==> src/rtl/anc_coef_mem_if.sv <==
// Coefficient-stream bus between the Wz coefficient store and the external LMS update logic.
interface anc_coef_mem_if #(
  parameter int CW = 11
);
  logic          FilterEN;
  logic [CW-1:0] WzIn;
  logic [CW-1:0] WzOut;
  logic          FiltComplete;

  modport master (
    output FilterEN,
    output WzIn,
    input  WzOut,
    input  FiltComplete
  );

  modport slave (
    input  FilterEN,
    input  WzIn,
    output WzOut,
    output FiltComplete
  );
endinterface

==> src/rtl/anc_coef_mem.sv <==
// Adaptive-filter Wz coefficient store: streams every tap once per pass and writes back the LMS update.
// Optional write saturation to +/-COEF_LIMIT is enabled by defining ANC_COEF_CLAMP_EN.
module anc_coef_mem #(
  parameter int TAPS       = 16,
  parameter int CW         = 11,
  parameter int COEF_LIMIT = 511
) (
  input  logic           Clk_100M,
  input  logic           Reset,
  anc_coef_mem_if.slave  bus
);

  localparam int PW = $clog2(TAPS);
  localparam logic [PW-1:0] LAST = PW'(TAPS - 1);

  if (TAPS < 2 || TAPS > 256) begin : g_bad_taps
    $error("anc_coef_mem: TAPS must be in 2..256");
  end
  if (COEF_LIMIT < 1 || COEF_LIMIT >= 2 ** (CW - 1)) begin : g_bad_limit
    $error("anc_coef_mem: COEF_LIMIT must fit CW-bit signed range");
  end

  typedef enum logic [1:0] {
    IDLE,
    RUN,
    DONE
  } state_t;

  state_t        r_state;
  state_t        w_state_nxt;
  logic [CW-1:0] r_mem [TAPS];
  logic [PW-1:0] r_ptr;
  logic [PW-1:0] w_ptr_nxt;
  logic [PW-1:0] w_ptr_inc;
  logic [CW-1:0] r_wzout;
  logic [CW-1:0] w_wzout_nxt;
  logic [CW-1:0] w_wdata;
  logic          r_fc;
  logic          w_fc_nxt;
  logic          w_we;

  assign w_ptr_inc = r_ptr + 1'b1;

`ifdef ANC_COEF_CLAMP_EN
  localparam logic signed [CW-1:0] LIM_P = CW'(COEF_LIMIT);
  localparam logic signed [CW-1:0] LIM_N = CW'(-COEF_LIMIT);

  logic w_over;
  logic r_clamp_flag;

  always_comb begin
    w_over  = 1'b0;
    w_wdata = bus.WzIn;
    if ($signed(bus.WzIn) > LIM_P) begin
      w_wdata = LIM_P;
      w_over  = 1'b1;
    end else if ($signed(bus.WzIn) < LIM_N) begin
      w_wdata = LIM_N;
      w_over  = 1'b1;
    end
  end

  // Sticky saturation indicator; cleared only by Reset.
  always_ff @(posedge Clk_100M or posedge Reset) begin
    if (Reset) begin
      r_clamp_flag <= 1'b0;
    end else if (w_we && w_over) begin
      r_clamp_flag <= 1'b1;
    end
  end
`else
  assign w_wdata = bus.WzIn;
`endif

  always_comb begin
    w_state_nxt = r_state;
    w_ptr_nxt   = r_ptr;
    w_wzout_nxt = r_wzout;
    w_fc_nxt    = 1'b0;
    w_we        = 1'b0;
    unique case (r_state)
      IDLE: begin
        if (bus.FilterEN) begin
          w_state_nxt = RUN;
          w_ptr_nxt   = '0;
          w_wzout_nxt = r_mem[0];
        end
      end
      RUN: begin
        if (bus.FilterEN) begin
          w_we = 1'b1;
          if (r_ptr == LAST) begin
            w_state_nxt = DONE;
            w_fc_nxt    = 1'b1;
          end else begin
            // Next tap is read before this edge's write lands; addresses differ, so no hazard.
            w_ptr_nxt   = w_ptr_inc;
            w_wzout_nxt = r_mem[w_ptr_inc];
          end
        end else begin
          w_state_nxt = IDLE;
          w_ptr_nxt   = '0;
        end
      end
      DONE: begin
        w_state_nxt = IDLE;
      end
      default: begin
        w_state_nxt = IDLE;
        w_ptr_nxt   = '0;
      end
    endcase
  end

  always_ff @(posedge Clk_100M or posedge Reset) begin
    if (Reset) begin
      r_state <= IDLE;
      r_ptr   <= '0;
      r_wzout <= '0;
      r_fc    <= 1'b0;
    end else begin
      r_state <= w_state_nxt;
      r_ptr   <= w_ptr_nxt;
      r_wzout <= w_wzout_nxt;
      r_fc    <= w_fc_nxt;
    end
  end

  always_ff @(posedge Clk_100M or posedge Reset) begin
    if (Reset) begin
      for (int unsigned i = 0; i < TAPS; i++) begin
        r_mem[i] <= '0;
      end
    end else if (w_we) begin
      r_mem[r_ptr] <= w_wdata;
    end
  end

  assign bus.WzOut        = r_wzout;
  assign bus.FiltComplete = r_fc;

endmodule

==> src/flat_wrapper.sv <==
// flat-port wrapper written by rule: the top's interface ports become plain ports
module anc_coef_mem_flat 
#(
  parameter int TAPS       = 16,
  parameter int CW         = 11,
  parameter int COEF_LIMIT = 511
)
  (Clk_100M, Reset, bus_FilterEN, bus_WzIn, bus_WzOut, bus_FiltComplete);
  anc_coef_mem_if #(.CW(CW)) bus_i ();
  input  logic Clk_100M;
  input  logic Reset;
  input wire logic [$bits(bus_i.FilterEN)-1:0] bus_FilterEN;
  input wire logic [$bits(bus_i.WzIn)-1:0] bus_WzIn;
  output wire logic [$bits(bus_i.WzOut)-1:0] bus_WzOut;
  output wire logic [$bits(bus_i.FiltComplete)-1:0] bus_FiltComplete;
  assign bus_i.FilterEN = bus_FilterEN;
  assign bus_i.WzIn = bus_WzIn;
  assign bus_WzOut = bus_i.WzOut;
  assign bus_FiltComplete = bus_i.FiltComplete;
  anc_coef_mem #(.TAPS(TAPS), .CW(CW), .COEF_LIMIT(COEF_LIMIT)) u_core (.Clk_100M(Clk_100M), .Reset(Reset), .bus(bus_i));
endmodule
==> config.mk <==
export PLATFORM = asap7
export DESIGN_NAME = anc_coef_mem_flat
export DESIGN_NICKNAME = d
export VERILOG_FILES = /design/src/rtl/anc_coef_mem_if.sv /design/src/rtl/anc_coef_mem.sv /design/src/flat_wrapper.sv
export SDC_FILE = /design/constraint.sdc
export NUM_CORES = 1
export LEC_CHECK = 0
export CAP_MARGIN = 15
export CELL_PAD_IN_SITES_DETAIL_PLACEMENT = 1
export CELL_PAD_IN_SITES_GLOBAL_PLACEMENT = 1
export CORE_ASPECT_RATIO = 2
export CORE_UTILIZATION = 38
export CORNER = BC
export CTS_CLUSTER_DIAMETER = 40
export CTS_CLUSTER_SIZE = 20
export DETAILED_ROUTE_END_ITERATION = 10
export DONT_BUFFER_PORTS = 1
export PLACE_DENSITY_LB_ADDON = 0.3
export SLEW_MARGIN = 5
export SYNTH_ARGS = -nofsm -noshare
export SYNTH_HDL_FRONTEND = slang
export SYNTH_SLANG_ARGS = --single-unit
export TNS_END_PERCENT = 100
==> constraint.sdc <==
# times in ps, capacitances in fF
create_clock -name Clk_100M -period 441 [get_ports Clk_100M]
set_clock_uncertainty 5 [all_clocks]
set_input_delay 88.2 -clock Clk_100M [delete_from_list [all_inputs] [get_ports Clk_100M]]
set_output_delay 88.2 -clock Clk_100M [all_outputs]
set_load 10 [all_outputs]
# Word-level counts from Yosys, hierarchy flattened
# Index checks and enable logic that the tools add are counted.
[word_totals]
register_bits = 194
[classes]
order_cmp = 3
n_bitwise = 3
mux = 23
n_eq_ne = 8
addsub = 1
reduce_logical = 6
[op_table]
columns = ["cell", "count"]
rows = [
  ["$bwmux W176", 1],
  ["$mux W11", 6],
  ["$bmux W11 S4", 1],
  ["$demux W11 S4", 1],
  ["$pmux W11 S2", 1],
  ["$mux W4", 3],
  ["$pmux W4 S3", 1],
  ["$ge A5 B5 Y1 const B", 2],
  ["$not A4 Y5", 2],
  ["$mux W2", 3],
  ["$ne A2 B2 Y1 const B", 3],
  ["$lt A5 B1 Y1 const B", 1],
  ["$mux W1", 5],
  ["$add A4 B1 Y4 const B", 1],
  ["$eq A4 B4 Y1 const B", 1],
  ["$pmux W2 S2", 1],
  ["$reduce_and A4 Y1", 1],
  ["$ne A3 B2 Y1 const B", 1],
  ["$ne A3 B3 Y1 const B", 1],
  ["$reduce_and A3 Y1", 1],
  ["$eq A2 B1 Y1 const B", 1],
  ["$eq A2 B2 Y1 const B", 1],
  ["$logic_not A2 Y1", 1],
  ["$reduce_and A2 Y1", 1],
  ["3 further kinds", 3],
]

# Longest topological paths before layout
# Gate-level depths: netlist of run 1.
[depth]
depth_word = 8
mapped_depth = 8
mapped_depth_nobuf = 5

# Worst setup path before layout of run 1
# No wires, ideal clock.
[synth_timing]
path_kind = "input to register"
startpoint = "in bus_FilterEN"
endpoint = "reg u_core.r_mem[0] (netlist bit)"
required_time_ps = 421.4
slack_ps = 207.8
stages = 6
arrival_time_ps = 213.5
path_buffers = 1
cell_sequence = "AND2x2 NAND2x2 OR5x1 INVx1 BUFx3 OA21x2"
[synth_via]
elab_chain_len = 2
[synth_rtl]
columns = ["element", "line_no", "text"]
rows = [
  ["start, declared", "flat_wrapper.sv:12", "input wire logic [$bits(bus_i.FilterEN)-1:0] bus_FilterEN;"],
  ["$mux W1", "anc_coef_mem.sv:90", "if (bus.FilterEN) begin"],
  ["$mux W1", "anc_coef_mem.sv:81", "unique case (r_state)"],
  ["end signal, assigned by index", "anc_coef_mem.sv:135", "r_mem[r_ptr] <= w_wdata;"],
  ["end, declared", "anc_coef_mem.sv:31", "logic [CW-1:0] r_mem [TAPS];"],
]
# No other way between the ends.
# A chain may end at the register's enable or synchronous reset.

# Final worst setup path of run 1
[layout_timing]
startpoint = "reg u_core.r_ptr[1]"
endpoint = "reg u_core.r_wzout[4] (netlist: u_core.bus.WzOut[4])"
[layout_via]
elab_chain_len = 8
word_cells_on_any_way = 11
[layout_rtl]
columns = ["element", "line_no", "text"]
rows = [
  ["start, declared", "anc_coef_mem.sv:32", "logic [PW-1:0] r_ptr;"],
  ["start signal, assigned", "anc_coef_mem.sv:123", "r_ptr <= w_ptr_nxt;"],
  ["$add A4 B1 Y4", "anc_coef_mem.sv:42", "assign w_ptr_inc = r_ptr + 1'b1;"],
  ["$not A4 Y5 (not written as such)", "anc_coef_mem.sv:98", "w_wzout_nxt = r_mem[w_ptr_inc];"],
  ["$bmux W11 S4", "anc_coef_mem.sv:98", ""],
  ["$mux W11 (not written as such) (2 in a row)", "anc_coef_mem.sv:98", ""],
  ["$mux W11", "anc_coef_mem.sv:92", "if (r_ptr == LAST) begin"],
  ["$mux W11", "anc_coef_mem.sv:90", ""],
  ["$pmux W11 S2", "anc_coef_mem.sv:81", ""],
  ["end signal, assigned", "anc_coef_mem.sv:124", "r_wzout <= w_wzout_nxt;"],
  ["end, declared", "anc_coef_mem.sv:35", "logic [CW-1:0] r_wzout;"],
]
# Several ways; a longest one is shown, not always the timed one. The select of a mux whose other input is x is not followed.

==> impl_metrics.ini, run 1 <==
[timing]
rsz0062_at_grt = false
fin_crit_sh = 0.6730
worst_slew_pin_slew_ps = 204.5
slew_violations = 0
tns_ps = 0
hold_viol = 0
setup_viol = 0
fmax_mhz = 3369
min_period_ps = 296.8
relSlewSlack = 0.3609

[critical_path]
cp_slowest_cell = NAND2x1
crit_family = simple AND/OR/NAND/NOR gates
crit_path_cell_trace = BUFx6f > OR3x2 > NAND2x1 > OR2x2 > OA211x2 > AO21x2
critPathRequiredTime_ps = 480
max_stage_delay_ps = 53
arrival_ps = 336
worst-path-stages = 6
rr_worst_depth = 6
cp-end-kind = register
path_class = reg2reg
path_buf_inv = 1
cp_max_fo = 73
crit_path_start_kind = register

[global_routing]
grt.overflow.total = 0
grt_pass1_vias = 9277
grt.total_usage = 0.09018
grt_max_degree = 85
grt_pass1_wl_um = 5469

[final_layout]
drive_gt1_frac = 0.2955
final_common_cell = NAND2x1
utilization = 0.4222
syn2layout_area_growth_pct = 9.770
nNetsFinal = 1210
diodes = 0
final_cell_mix = NAND2x1 (229), DFFASRHQNx1 (194), TIEHIx1 (194)

[floorplanning]
dieHeight_um = 30.36
die_area_um2 = 491.2
ios = 26
core_um2 = 397.3
die_w_um = 16.18
initial_utilization = 0.3847
row_count = 104

[yosys]
syn_area_per_cell_um2 = 0.1444
seq_area_frac_synth = 0.4813
yosysWarnings = 1
ys_seq_elements = 194
netlist_area_um2 = 152.8
syn_inst = 1058
synth_cell_types = 32

[clock_network]
clk_latency_ps = 63
clockBufferDepth = 2
numCtsBuffers = 17
cts_hold_buf = 0
cts_sinks = 194
h-tree-depth = 4
clk_pin_slew_worst_paths_ps = 13
cts-root-buf = BUFx8
ctsResizeCount = 0
cts_tree = done
cts_setup_buffers = 0

[routing]
antenna_left = 0
vias = 10150
first_pass_iters = 4
drt_iter0_drc = 235
drc = 0
vias_per_cell = 7.168
wl_per_cell_um = 2.561
wl_um = 3626

[place]
routabilityCongestion = 0.5790
dp_hpwl_um = 2401
io_buffers = 0

[power_and_ir_drop]
powerDensity_nw_per_um2 = 10620
ir_drop_uv = 4325
p_leak_nw = 92.29

[job]
max_cap_viol_count = 0

[run_status]
outcome = completed

[worst_hold_path]
hold_class = in2async
==> Yosys cell counts <==
master	n	share of area
BUFx6f	7	0.0067
OA21x2	177	0.12
AOI21x1	22	0.017
OR2x2	30	0.017
OR5x1	2	0.0015
AND2x2	1	0.00057
NOR2x1	1	0.00057
INVx1	100	0.029
BUFx2	44	0.021
AO32x1	15	0.011
OA31x2	1	0.0014
BUFx3	28	0.016
OA211x2	85	0.065
BUFx12f	3	0.0052
TIEHIx1	1	0.00029
INVx2	1	0.00038
NOR2x2	1	0.00095
OR3x1	24	0.014
OR3x2	2	0.0013
DFFASRHQNx1	194	0.48
OAI21x1	15	0.011
AO21x2	7	0.0047
AO211x2	2	0.0031
AO21x1	36	0.021
INVx3	2	0.00095
NAND2x1	229	0.13
AND4x1	1	0.00067
AND2x4	1	0.00095
OR4x1	18	0.012
NAND2x2	3	0.0029
AND3x1	1	0.00057
BUFx4f	4	0.0031
==> final timing paths <==
check	start	endpoint	slack, ps
min	Reset	u_core.r_mem[163]	10
max	u_core.r_ptr[1]	u_core.bus.WzOut[4]	144
min in group Clk_100M	bus_WzIn[0]	u_core.r_mem[88]	25
max reg2reg	u_core.r_ptr[1]	u_core.bus.WzOut[4]	144
min reg2reg	u_core.r_mem[139]	u_core.r_mem[139]	43
max in group asynchronous	Reset	u_core.r_mem[3]	316
==> kinds of logic (layout without fill, tap and decap cells) <==
logic type,after synthesis,in the layout,share of synthesized area
compound gates,360,360,0.2526
other cells,1,194,0.0002862
flops,194,194,0.4813
buf+inv,189,146,0.08186
simple gates,314,314,0.1840
==> final cells by class <==
| type | instances | area (um^2) |
|---|---|---|
| Inverter | 103 | 4.622 |
| Tap cell | 208 | 6.065 |
| Clock inverter | 9 | 0.8311 |
| Timing Repair Buffer | 12 | 1.225 |
| Tie cell | 194 | 8.486 |
| Clock buffer | 22 | 6.255 |
| Sequential cell | 194 | 73.54 |
| Fill cell | 2398 | 229.5 |
| Multi-Input combinational cell | 674 | 66.72 |
==> state kept, by name (all words and copies together) (netlist names) <==
register / flops
u_core.bus.WzOut: 11
u_core.bus.FiltComplete: 1
u_core.r_mem: 176
u_core.r_state: 2
u_core.r_ptr: 4
==> stage by stage <==
step | instance area, um^2 | hold WS, ps | total power, mW | setup WS (ps) | instances
global placement | 160.7 | 42.61 | 1.086 | 150.2 | 1385
CTS | 167.7 | 8.908 | 1.790 | 143.7 | 1416
detailed placement | 160.7 | 42.60 | 1.088 | 150.3 | 1385
finish | 167.7 | 10.17 | 1.782 | 144.2 | 1416
global route | 167.7 | 7.637 | 1.826 | 135.2 | 1416
floorplan | 161.3 | 41.32 | 1.072 | 169.2 | 1251
==> report_power, final <==
| group | internal (mW) | switching (mW) | total (mW) | leakage (nW) |
|---|---|---|---|---|
| logic | 0.176 | 0.188 | 0.364 | 61.1 |
| registers | 0.661 | 0.0512 | 0.712 | 24.3 |
| clock network | 0.419 | 0.286 | 0.705 | 6.89 |
==> per-layer routing <==
metal,vias to the layer above,wire [um],global-route usage
M1,3625,-,-
M2,6108,1259,0.1822
M3,371,2105,0.2129
M4,46,199,0.01933
M5,0,62,0.01879
M6,0,0,0
M7,-,0,0
Power figures use the tool's default switching activity.
==> run 2: changes to the inputs <==
Clock period 441 ps to 300 ps, I/O delays scaled along.
==> run 2 against run 1 <==
Maximum frequency grew 15%. Utilization is 0.92 points higher. Die area unchanged. Register-to-register slack lost 100 ps. First-iteration DRC count increased by 9.8%. Global-route usage increased by 0.69 points. Critical path type unchanged. Largest power group unchanged.
==> impl_metrics.ini, run 2 (synthesis gave the netlist of run 1 again) <==
[run_status]
outcome = completed

[floorplanning]
initial_utilization = 0.3847
row_count = 104
die_area_um2 = 491.2
ios = 26
die_w_um = 16.18
core_um2 = 397.3
dieHeight_um = 30.36

[routing]
antenna_left = 0
first_pass_iters = 4
drt_iter0_drc = 258
drc = 0
wl_per_cell_um = 2.693
vias = 10427
wl_m4_um = 211
m2Wirelength_um = 1294
wl_um = 3940
m3WireLength_um = 2362
vias_per_cell = 7.127

[critical_path]
startpoint = u_core.r_ptr[1]
cp-end-kind = register
cp_max_fo = 23
timing.rr.start = u_core.r_ptr[1]
arrival_ps = 298
critPathRequiredTime_ps = 340
path_class = reg2reg
crit_path_start_kind = register

[final_layout]
multiInputGateArea_um2 = 66.72
final_cell_mix = NAND2x1 (229), DFFASRHQNx1 (194), TIEHIx1 (194)
largest_reg_flops = 176
top_register = u_core.r_mem
final_common_cell = NAND2x1
final.fill_count = 2479
drive_gt1_frac = 0.3219
diodes = 0
syn2layout_area_growth_pct = 12.16
final_area_um2 = 171.4
nNetsFinal = 1256
regArea_um2 = 73.54

[timing]
setup_viol = 0
tns_ps = 0
hold_viol = 0
relSlewSlack = 0.5231
min_period_ps = 257.9
fmax_mhz = 3878
rsz0062_at_grt = false
worst_slew_pin_slew_ps = 152.6
fin_crit_sh = 0.8596
slew_violations = 0

[worst_hold_path]
min-delay-start = bus_WzIn[6]
hold_class = in2reg

[clock_network]
cts-root-buf = BUFx8
clk_latency_ps = 63
h-tree-depth = 4
numCtsBuffers = 17
clockBufferDepth = 2
cts_tree = done
ctsResizeCount = 0
clk_pin_slew_worst_paths_ps = 14
cts_sinks = 194

[power_and_ir_drop]
p_leak_nw = 95.97
ir_drop_uv = 6457
powerDensity_nw_per_um2 = 15270

[job]
max_cap_viol_count = 0

[place]
io_buffers = 0
dp_hpwl_um = 2525
routabilityCongestion = 0.5863
place_area_um2 = 162.9

[global_routing]
grt.total_usage = 0.09708
grt_pass1_wl_um = 5770
grt.overflow.total = 0
grt_pass1_vias = 9592
grt_max_degree = 53
==> run 2: cell types whose count changed in the layout (fill, tap and decap cells not counted) <==
cell	before	now
BUFx2	1	25
BUFx12	3	1
BUFx3	9	30
BUFx6f	3	6
INVx4	3	4
==> run 2: path summary, 6_finish.rpt <==
check / endpoint / slack (ps) / cells past startpoint
setup / recovery: u_core.bus.WzOut[6] / 42 / 6
hold / removal: u_core.r_mem[105] / 3 / 1
setup reg to reg: u_core.bus.WzOut[6] / 42 / 6
hold reg to reg: u_core.r_mem[93] / 43 / 2
max in group asynchronous: u_core.r_mem[3] / 196 / 3
min in group asynchronous: u_core.r_mem[146] / 5 / 2
==> run 2: per-stage QoR <==
| step | std cells | hold slack (ps) | total power, mW | util | setup WS, ps |
|---|---|---|---|---|---|
| 5_1_grt | 1463 | 0.01110 | 2.687 | 0.4314 | 36.90 |
| 2_1_floorplan | 1251 | 41.32 | 1.575 | - | 56.42 |
| 6_report | 1463 | 3.434 | 2.618 | 0.4314 | 42.13 |
| 4_1_cts | 1459 | 0.08878 | 2.630 | 0.4307 | 43.38 |
| 3_3_place_gp | 1409 | 42.74 | 1.605 | 0.4101 | 51.02 |
| 3_5_place_dp | 1409 | 42.68 | 1.609 | 0.4101 | 49.71 |
==> run 2: power by group <==
group          internal (mW)  switching, mW
registers              0.970         0.0754
clock network          0.581          0.426
logic                  0.271          0.294
total                   1.82          0.795
==> run 2: worst max-delay path, stage by stage, from the launching register on <==
cell and delay (ps):
DFFASRHQNx1 65, BUFx3 30, OR5x1 36, NAND2x1 16
BUFx3 31, AO32x1 30, AO21x2 13
==> run 2: what timing repair did <==
action / 4_1_cts / 5_1_grt
hold buffers: 18 / 4
setup buffers: 0 / 0
endpoints found under the hold margin: 85 / 6
endpoints found under the setup margin: 0 / 0
==> run 2: area by class of cell <==
class | count | area share
tie | 194 | 0.04951
timing repair buffer | 58 | 0.02977
clock buffer | 22 | 0.03462
sequential | 194 | 0.4291
multi-input combinational | 674 | 0.3893
tap | 208 | 0.03539
clock inverter | 10 | 0.005359
inverter | 103 | 0.02697
==> run 2: layer usage <==
metal / part of all wire / GRT usage / up-vias
M7: 0 / 0 / -
M6: 0 / 0 / 0
M5: 0.018 / 0.02266 / 0
M4: 0.054 / 0.01589 / 51
M3: 0.60 / 0.2371 / 417
M2: 0.33 / 0.1886 / 6241
M1: - / - / 3718
